==> config.mk <==
export PLATFORM = asap7
export DESIGN_NAME = commit_serializer_flat
export DESIGN_NICKNAME = d
export VERILOG_FILES = /design/src/rtl/commit_serializer_if.sv /design/src/rtl/commit_serializer.sv /design/src/flat_wrapper.sv
export SDC_FILE = /design/constraint.sdc
export NUM_CORES = 1
export LEC_CHECK = 0
export ABC_AREA = 1
export CORE_UTILIZATION = 40
export CORNER = BC
export CTS_CLUSTER_SIZE = 8
export DETAILED_ROUTE_END_ITERATION = 12
export DONT_BUFFER_PORTS = 1
export GPL_ROUTABILITY_DRIVEN = 0
export HOLD_SLACK_MARGIN = 2.0
export SYNTH_ARGS = -nofsm -noshare
export SYNTH_HDL_FRONTEND = slang
export SYNTH_SLANG_ARGS = --single-unit
export TNS_END_PERCENT = 1
==> constraint.sdc <==
# times in ps, capacitances in fF
create_clock -name clk -period 489 [get_ports clk]
set_input_delay 24.45 -clock clk [delete_from_list [all_inputs] [get_ports clk]]
set_output_delay 24.45 -clock clk [all_outputs]
set_load 1 [all_outputs]
==> src/rtl/commit_serializer_if.sv <==
// rtl/commit_serializer_if.sv - commit record type and writeback/logger handshake bundle
package commit_serializer_pkg;
    typedef struct packed {
        logic [31:0] pc;
        logic [31:0] insn;
    } commit_data_t;
endpackage

interface commit_serializer_if;
    import commit_serializer_pkg::*;

    logic [1:0]         wb_valid_i;
    commit_data_t [1:0] wb_data_i;
    logic               stall_o;
    logic               log_ready_i;
    logic               commit_valid_o;
    commit_data_t       commit_data_o;

    // master: writeback stage plus logger; slave: the serializer itself
    modport master (
        output wb_valid_i, wb_data_i, log_ready_i,
        input  stall_o, commit_valid_o, commit_data_o
    );
    modport slave (
        input  wb_valid_i, wb_data_i, log_ready_i,
        output stall_o, commit_valid_o, commit_data_o
    );
endinterface

==> src/rtl/commit_serializer.sv <==
// rtl/commit_serializer.sv - dual-lane retire FIFO serialized into a single in-order commit stream
module commit_serializer
    import commit_serializer_pkg::*;
#(
    parameter int DEPTH = 8,
    parameter int CNT_W = 64
) (
    input  logic                     clk,
    input  logic                     rst,
    commit_serializer_if.slave       bus,
    input  logic                     end_of_test_i,
    output logic [$clog2(DEPTH):0]   count_o,
    output logic                     overflow_o,
    output logic [CNT_W-1:0]         commits_total_o,
    output logic                     done_o
);
    localparam int PW = $clog2(DEPTH);
    localparam int CW = PW + 1;

    typedef enum logic [1:0] {RUN, DRAIN, DONE} state_e;

    state_e           state_q, state_d;
    commit_data_t     mem_q [DEPTH];
    logic [PW-1:0]    wptr_q, wptr_d, rptr_q;
    logic [CW-1:0]    count_q, count_d;
    logic             stall_q, overflow_q, done_q;
    logic [CNT_W-1:0] total_q;

    logic [1:0]       we;
    logic [PW-1:0]    waddr [2];
    logic [1:0]       n_pushed;
    logic             drop;
    logic             pop;

    // Space is judged against count_q only: a same-cycle pop never frees a slot early.
    always_comb begin
        we       = '0;
        waddr[0] = wptr_q;
        waddr[1] = wptr_q;
        wptr_d   = wptr_q;
        n_pushed = '0;
        drop     = 1'b0;
        for (int l = 0; l < 2; l++) begin
            if (state_q == RUN && bus.wb_valid_i[l]) begin
                if (count_q + CW'(n_pushed) < CW'(DEPTH)) begin
                    we[l]    = 1'b1;
                    waddr[l] = wptr_d;
                    wptr_d   = wptr_d + PW'(1);
                    n_pushed = n_pushed + 2'd1;
                end else begin
                    drop = 1'b1;
                end
            end
        end
    end

    assign pop     = bus.commit_valid_o && bus.log_ready_i;
    assign count_d = count_q + CW'(n_pushed) - CW'(pop);

    always_comb begin
        state_d = state_q;
        case (state_q)
            RUN:     if (end_of_test_i) state_d = DRAIN;
            DRAIN:   if (count_q == '0 && !pop) state_d = DONE;
            default: state_d = DONE;
        endcase
    end

    always_ff @(posedge clk or negedge rst) begin
        if (!rst) begin
            state_q    <= RUN;
            wptr_q     <= '0;
            rptr_q     <= '0;
            count_q    <= '0;
            stall_q    <= 1'b0;
            overflow_q <= 1'b0;
            done_q     <= 1'b0;
            total_q    <= '0;
            for (int i = 0; i < DEPTH; i++) mem_q[i] <= '0;
        end else begin
            for (int l = 0; l < 2; l++) begin
                if (we[l]) mem_q[waddr[l]] <= bus.wb_data_i[l];
            end
            if (pop) begin
                rptr_q  <= rptr_q + PW'(1);
                total_q <= total_q + CNT_W'(1);
            end
            wptr_q     <= wptr_d;
            count_q    <= count_d;
            state_q    <= state_d;
            overflow_q <= overflow_q | drop;
            // Threshold leaves room for one more dual push already in flight upstream.
            stall_q    <= (count_d > CW'(DEPTH - 4)) || (state_d != RUN);
            done_q     <= (state_d == DONE);
        end
    end

    assign bus.commit_valid_o = (count_q != '0) && (state_q != DONE);
    assign bus.commit_data_o  = mem_q[rptr_q];
    assign bus.stall_o        = stall_q;
    assign count_o            = count_q;
    assign overflow_o         = overflow_q;
    assign commits_total_o    = total_q;
    assign done_o             = done_q;
endmodule

==> src/flat_wrapper.sv <==
// flat-port wrapper written by rule: the top's interface ports become plain ports
module commit_serializer_flat import commit_serializer_pkg::*;
#(
    parameter int DEPTH = 8,
    parameter int CNT_W = 64
)
  (clk, rst, end_of_test_i, count_o, overflow_o, commits_total_o, done_o, bus_wb_valid_i, bus_wb_data_i, bus_log_ready_i, bus_stall_o, bus_commit_valid_o, bus_commit_data_o);
  commit_serializer_if bus_i ();
  input  logic clk;
  input  logic rst;
  input  logic end_of_test_i;
  output logic [$clog2(DEPTH):0] count_o;
  output logic overflow_o;
  output logic [CNT_W-1:0] commits_total_o;
  output logic done_o;
  input wire logic [$bits(bus_i.wb_valid_i)-1:0] bus_wb_valid_i;
  input wire logic [$bits(bus_i.wb_data_i)-1:0] bus_wb_data_i;
  input wire logic [$bits(bus_i.log_ready_i)-1:0] bus_log_ready_i;
  output wire logic [$bits(bus_i.stall_o)-1:0] bus_stall_o;
  output wire logic [$bits(bus_i.commit_valid_o)-1:0] bus_commit_valid_o;
  output wire logic [$bits(bus_i.commit_data_o)-1:0] bus_commit_data_o;
  assign bus_i.wb_valid_i = bus_wb_valid_i;
  assign bus_i.wb_data_i = bus_wb_data_i;
  assign bus_i.log_ready_i = bus_log_ready_i;
  assign bus_stall_o = bus_i.stall_o;
  assign bus_commit_valid_o = bus_i.commit_valid_o;
  assign bus_commit_data_o = bus_i.commit_data_o;
  commit_serializer #(.DEPTH(DEPTH), .CNT_W(CNT_W)) u_core (.clk(clk), .rst(rst), .bus(bus_i), .end_of_test_i(end_of_test_i), .count_o(count_o), .overflow_o(overflow_o), .commits_total_o(commits_total_o), .done_o(done_o));
endmodule
==> results of run 1 <==
## kinds of logic (layout without fill, tap and decap cells)
kind of cell,Yosys count,in the layout,synth area share
AOI/OAI and AO/OA,1100,1100,0.230
xor gates and xnor gates,66,66,0.0185
adders and majority gates,2,2,0.000715
buffers and inverters,967,2014,0.0957
DFF,590,590,0.392
other,1,590,0.0000766
and+or+nand+nor,1537,1537,0.263
## how the worst max path moves through the flow
| stage | slack [ps] | cells past startpoint | endpoint |
|---|---|---|---|
| global route | 68 | 11 | u_core.mem_q[451] |
| detailed placement | 110 | 10 | u_core.mem_q[451] |
| finish | 65 | 10 | u_core.mem_q[451] |
| CTS | 95 | 13 | u_core.mem_q[286] |
| global placement | 120 | 11 | u_core.mem_q[461] |
| floorplan | 205 | 10 | u_core.bus.stall_o |
## where the power goes
group	internal, mW	leakage [nW]	switching, mW	total, mW
combinational	2.19	282	2.70	4.89
clock	1.52	27.4	0.888	2.41
sequential	2.93	68.8	0.624	3.56
total	6.64	378	4.21	10.9
## state kept, by name (all words and copies together), names as in the netlist
name	count
u_core.overflow_o	1
u_core.commits_total_o	64
u_core.state_q	1
u_core.wptr_q	3
u_core.count_o	4
u_core.rptr_q	3
u_core.mem_q	512
u_core.bus.stall_o	1
u_core.done_o	1
## layout by cell type (no fill, tap or decap), types with 123 or more instances in the layout
cell type / instances
AO21x1_ASAP7_75t_R: 156
INVx1_ASAP7_75t_R: 611
AND2x2_ASAP7_75t_R: 141
TIEHIx1_ASAP7_75t_R: 590
OAI21x1_ASAP7_75t_R: 276
NOR2x1_ASAP7_75t_R: 612
DFFASRHQNx1_ASAP7_75t_R: 590
AOI22x1_ASAP7_75t_R: 123
AOI21x1_ASAP7_75t_R: 289
NAND2x1_ASAP7_75t_R: 450
BUFx2_ASAP7_75t_R: 1225
## cell type report
class                           count  area [um2]
Fill cell                        7560         707
Sequential cell                   590         224
Clock inverter                      6        2.51
Inverter                          621        27.4
Tap cell                          348        10.1
Multi-Input combinational cell   2705         293
Timing Repair Buffer             1302         101
Tie cell                          590        25.8
Clock buffer                       85        25.8
## per-stage QoR
step,utilization,instance area [um2]
floorplan,-,597
global placement,0.416,590
detailed placement,0.416,590
CTS,0.488,691
global route,0.501,709
finish,0.501,709
## worst register-to-register path, stage delays in order (launching register included)
cell and delay [ps]:
DFFASRHQNx1_ASAP7_75t_R 57, AND2x2_ASAP7_75t_R 28, AND3x4_ASAP7_75t_R 21, NAND2x2_ASAP7_75t_R 25, INVx3_ASAP7_75t_R 27, OAI21x1_ASAP7_75t_R 13
BUFx6f_ASAP7_75t_R 31, BUFx6f_ASAP7_75t_R 75, NOR3x1_ASAP7_75t_R 116, NOR2x1_ASAP7_75t_R 15, NAND2x1_ASAP7_75t_R 7
## layer usage
layer	vias to the layer above	wire [um]
M3	3444	8660
M4	370	2290
M1	16355	-
M5	2	391
M6	0	0
M2	26168	5970
M7	-	0
## repair_timing
action                                  CTS  global route
endpoints found under the hold margin   862           297
setup buffers                             0             0
hold buffers                           1004           221
==> run_results.csv, run 1 <==
group,metric,value,unit
grt,grt_max_degree,161,
finish,final_layout_size_suffix_gt1_frac,0.302,
min_path,worst_hold_path_type,"input port to flip-flop",
critical_path,worst-endpoint-arrival,498,ps
timing,slew_violations,51,
grt,grt_util_all_layers,0.129,
clocking,tritoncts,"built",
timing,period_needed,424,ps
place,place.port_buffers,0,
floorplan,die-width,39.8,um
critical_path,critical-path-max-stage-delay,57,ps
power,static-leakage-power,378,nW
critical_path,critical_path.reg2reg.endpoint,"u_core.mem_q[451]",
synthesis,post_synth_instance_area,571,um2
run_status,status,"complete, but fails checks",
synthesis,synth_commonest_cells,"NOR2x1_ASAP7_75t_R (616), INVx1_ASAP7_75t_R (615), DFFASRHQNx1_ASAP7_75t_R (590)",
floorplan,core_region_area,1420,um2
route,drt_pre_antenna_iters,6,
floorplan,fp.dieArea,1580,um2
grt,globalRoutem3Util,0.271,
synthesis,netlist-cell-type-count,37,
min_path,worstHoldEndpoint,"u_core.mem_q[45]",
timing,post-route-period-util,0.868,
critical_path,reg2reg_slack,65,ps
route,postRouteAntennaNets,0,
clocking,cts_num_sinks,590,
critical_path,worst-setup-path-type,"flip-flop to flip-flop",
finish,final_net_count,6029,
critical_path,critPathLaunchType,"flip-flop",
critical_path,worstSetupStartpoint,"u_core.state_q[0]",
synthesis,avg_inst_size_synth,0.134,um2
critical_path,slowest_stage_cell_on_the_critical_path,"DFFASRHQNx1_ASAP7_75t_R",
grt,grt_use_m4,0.0357,
grt,grt_pass1_vias,40646,
min_path,hold_path_startpoint,"bus_wb_data_i[109]",
synthesis,synth_most_common_cell,"NOR2x1_ASAP7_75t_R",
synthesis,synth_top_area_share,0.392,
synthesis,yosys_warnings,1,
synthesis,yosysSeqAreaShare,0.392,
power,design_power_total,10.9,mW
critical_path,path_delay_family,"simple AND/OR/NAND/NOR gates",
clocking,clk_pin_slew,8,ps
timing,setup_ws,64.7,ps
grt,grt_residual_overflow,0,
timing,skew,8.48,ps
clocking,cts_buffers,83,
critical_path,worst_path_required,563,ps
timing,finalSetupViolations,0,
timing,final-hold-violation-count,0,
min_path,min_delay_path_depth,6,
clocking,clock_latency,85,ps
synthesis,most_used_flip_flop_cell_after_synthesis,"DFFASRHQNx1_ASAP7_75t_R",
floorplan,num_rows,139,
timing,max_slew.worst_pin.slew,360,ps
power,power_density,15300,nW/um2
critical_path,r2r.worst_path.cells,10,
finish,non_filler_instance_count_after_layout,6247,
timing,hold_ws,6.55,ps
synthesis,syn_inst,4263,
floorplan,io_pins,270,
critical_path,critical_path.cell_chain,"AND2x2, AND3x4, NAND2x2, INVx3, OAI21x1, BUFx6f, BUFx6f, NOR3x1, NOR2x1, NAND2x1",
place,place_inst,4927,
clocking,clock_tree.buffer_depth,3,
route,wl_per_cell,2.77,um
timing,tns,0,ps
critical_path,cp-end-kind,"flip-flop",
timing,rsz_0062_raised_after_global_routing,"false",
synthesis,synth.largest_area_cell,"DFFASRHQNx1_ASAP7_75t_R",
floorplan,fp.dieH,39.8,um
place,place_worst_setup_slack,110,ps
clocking,htree_levels,3,
place,place.detailed.hpwl,9740,um
timing,fmax,2360,MHz
route,post-route-drc-count,0,
critical_path,crit_top_cell,"BUFx6f_ASAP7_75t_R",
route,vias_per_cell,7.42,
clocking,cts_resized,0,
synthesis,synth.ff_latch_count,590,
run_status,violations,"max-slew violations",
critical_path,critical_path.reg2reg.startpoint,"u_core.state_q[0]",
grt,grt_most_used_layer,"M2",
floorplan,floorplan.initialDensity,0.403,
finish,areaGrowthSynthToFinish,24.2,%
synthesis,synth_async_sr_flop_share,1.00,
route,dr_total_vias,46339,
synthesis,ys_top_cells_by_area,"DFFASRHQNx1_ASAP7_75t_R (39%), NOR2x1_ASAP7_75t_R (9.4%), NAND2x1_ASAP7_75t_R (6.9%), AOI21x1_ASAP7_75t_R (5.9%), OAI21x1_ASAP7_75t_R (5.6%)",
timing,relSlewSlack,-0.126,
critical_path,crit_fanout,58,
route,drt-initial-drc-count,793,
route,finalWirelength,17300,um
critical_path,critPathBufInv,3,
grt,global_route_wire_length_before_repair,24900,um
job,drv.max_cap_violation_count,0,
clocking,clock_tree.root_cell,"BUFx8_ASAP7_75t_R",
power,peakVddDrop,8.62,mV
grt,groute.layer.m2.usage,0.302,
finish,antennaDiodeCount,0,
Power figures use the tool's default switching activity.
==> inputs of run 2 (changes only) <==
--- a/config.mk
+++ b/config.mk
@@ -13,6 +13,7 @@
 export DONT_BUFFER_PORTS = 1
 export GPL_ROUTABILITY_DRIVEN = 0
 export HOLD_SLACK_MARGIN = 2.0
+export MAX_ROUTING_LAYER = M5
 export SYNTH_ARGS = -nofsm -noshare
 export SYNTH_HDL_FRONTEND = slang
 export SYNTH_SLANG_ARGS = --single-unit
==> run 2 against run 1 <==
- worst setup slack better by 16 ps
- flip-flop and latch count did not move
- critical path type is now flip-flop to primary output
- die area stayed put
- largest power group unchanged
- critical path depth down 5
- sequential power is essentially flat
- global-route usage is 3.8 points higher
- utilization about the same
- cell area barely moved
- the flow now finishes without violations
==> run_results.csv, run 2 (synthesis gave the netlist of run 1 again) <==
group,metric,value,unit
run_status,status,"finished clean",
clocking,clock_tree.buffer_depth,3,
clocking,cts_resized,0,
clocking,clk_pin_slew,8,ps
critical_path,worst-endpoint-arrival,384,ps
critical_path,critPathLaunchType,"flip-flop",
critical_path,worst-setup-path-type,"flip-flop to primary output",
critical_path,critPathBufInv,2,
critical_path,worst_path_required,465,ps
clocking,post_cts.repair.setup_buffers,0,
critical_path,crit_fanout,117,
floorplan,core_region_area,1420,um2
timing,finalSetupViolations,0,
timing,skew,9.50,ps
job,drv.max_cap_violation_count,0,
critical_path,critical_path.cell_chain,"INVx3, NOR2x2, BUFx6f, AO221x1, OA22x2",
finish,largest-register,"u_core.mem_q",
timing,tns,0,ps
critical_path,cp-end-kind,"primary output",
power,design_power_total,10.8,mW
route,vias_per_cell,7.41,
timing,final-hold-violation-count,0,
place,place.detailed.hpwl,9810,um
finish,fillers,7579,
route,postRouteAntennaNets,0,
timing,setup_ws,80.9,ps
clocking,tritoncts,"built",
clocking,htree_levels,3,
floorplan,fp.dieArea,1580,um2
finish,layout.cells.most_common_list,"BUFx2_ASAP7_75t_R (1220), NOR2x1_ASAP7_75t_R (612), INVx1_ASAP7_75t_R (611)",
finish,layout.cells.most_common,"BUFx2_ASAP7_75t_R",
route,drt-initial-drc-count,929,
timing,relSlewSlack,0.192,
power,peakVddDrop,7.45,mV
place,instance_area_after_placement,591,um2
timing,slew_violations,0,
grt,global_route_wire_length_before_repair,24800,um
critical_path,critical-path-max-stage-delay,61,ps
clocking,clock_tree.root_cell,"BUFx8_ASAP7_75t_R",
timing,max_slew.worst_pin.slew,258,ps
timing,rsz_0062_raised_after_global_routing,"false",
place,place.port_buffers,0,
finish,final_layout_size_suffix_gt1_frac,0.302,
finish,largest_register_ff_count,512,
route,drt_pre_antenna_iters,5,
clocking,cts_num_sinks,590,
power,static-leakage-power,379,nW
finish,non_filler_instance_count_after_layout,6245,
grt,grt_pass1_vias,40474,
grt,grt_residual_overflow,0,
timing,hold_ws,8.26,ps
timing,post-route-period-util,0.835,
floorplan,die-width,39.8,um
route,dr_total_vias,46267,
grt,grt_util_all_layers,0.167,
route,wl_per_cell,2.76,um
finish,final_cell_area,709,um2
critical_path,slowest_stage_cell_on_the_critical_path,"DFFASRHQNx1_ASAP7_75t_R",
clocking,clock_latency,84,ps
finish,antennaDiodeCount,0,
min_path,worst_hold_path_type,"input port to flip-flop",
route,post-route-drc-count,0,
place,place_inst,4930,
route,finalWirelength,17200,um
floorplan,io_pins,270,
timing,period_needed,408,ps
grt,grt_max_degree,161,
finish,areaGrowthSynthToFinish,24.2,%
floorplan,num_rows,139,
power,power_density,15300,nW/um2
finish,final_net_count,6027,
floorplan,fp.dieH,39.8,um
critical_path,path_delay_family,"buffers and inverters",
floorplan,floorplan.initialDensity,0.403,
clocking,cts_buffers,83,
finish,end_of_flow_core_utilization,0.500,
timing,fmax,2450,MHz
place,place_worst_setup_slack,116,ps
[run 2: metal layers]
layer	vias to the layer above	track usage	wire length, um	share of wire
M2	26183	0.307	6140	0.36
M6	0	-	0	0
M7	-	-	0	0
M5	0	0.0208	398	0.023
M3	3394	0.265	8560	0.50
M4	339	0.0325	2140	0.12
M1	16351	-	-	-
[run 2: final timing paths]
kind / start / to / slack (ps) / depth (start not counted)
max reg2reg: u_core.count_o[3] / u_core.mem_q[232] / 87 / 10
min: bus_wb_data_i[53] / u_core.mem_q[501] / 8 / 7
max in group asynchronous: rst / u_core.mem_q[60] / 200 / 10
min reg2reg: u_core.mem_q[158] / u_core.mem_q[158] / 38 / 1
min in group asynchronous: rst / u_core.mem_q[156] / 16 / 6
max: u_core.rptr_q[0] / bus_commit_data_o[38] / 81 / 5
[run 2: repair_timing]
item,CTS,global route
endpoints found under the hold margin,865,297
endpoints found under the setup margin,0,0
hold buffers,1005,215
[run 2: area by class of cell]
class	instances	area, um2	share of cell area
Timing Repair Buffer	1300	101	0.142
Tie cell	590	25.8	0.0364
Inverter	621	27.4	0.0386
Multi-Input combinational cell	2705	293	0.414
Clock buffer	84	25.5	0.0360
Tap cell	348	10.1	0.0143
Sequential cell	590	224	0.316
Clock inverter	7	2.19	0.00309
[run 2: power by group]
part           internal [mW]  total [mW]  switching (mW)
logic                   2.19        4.89            2.70
clock network           1.51        2.39           0.887
registers               2.93        3.56           0.625
[run 2: worst min-delay path: stages]
cell,delay (ps)
BUFx2_ASAP7_75t_R,10
BUFx2_ASAP7_75t_R,12
BUFx2_ASAP7_75t_R,12
BUFx2_ASAP7_75t_R,16
AND2x2_ASAP7_75t_R,15
NOR2x1_ASAP7_75t_R,7
NAND2x1_ASAP7_75t_R,5
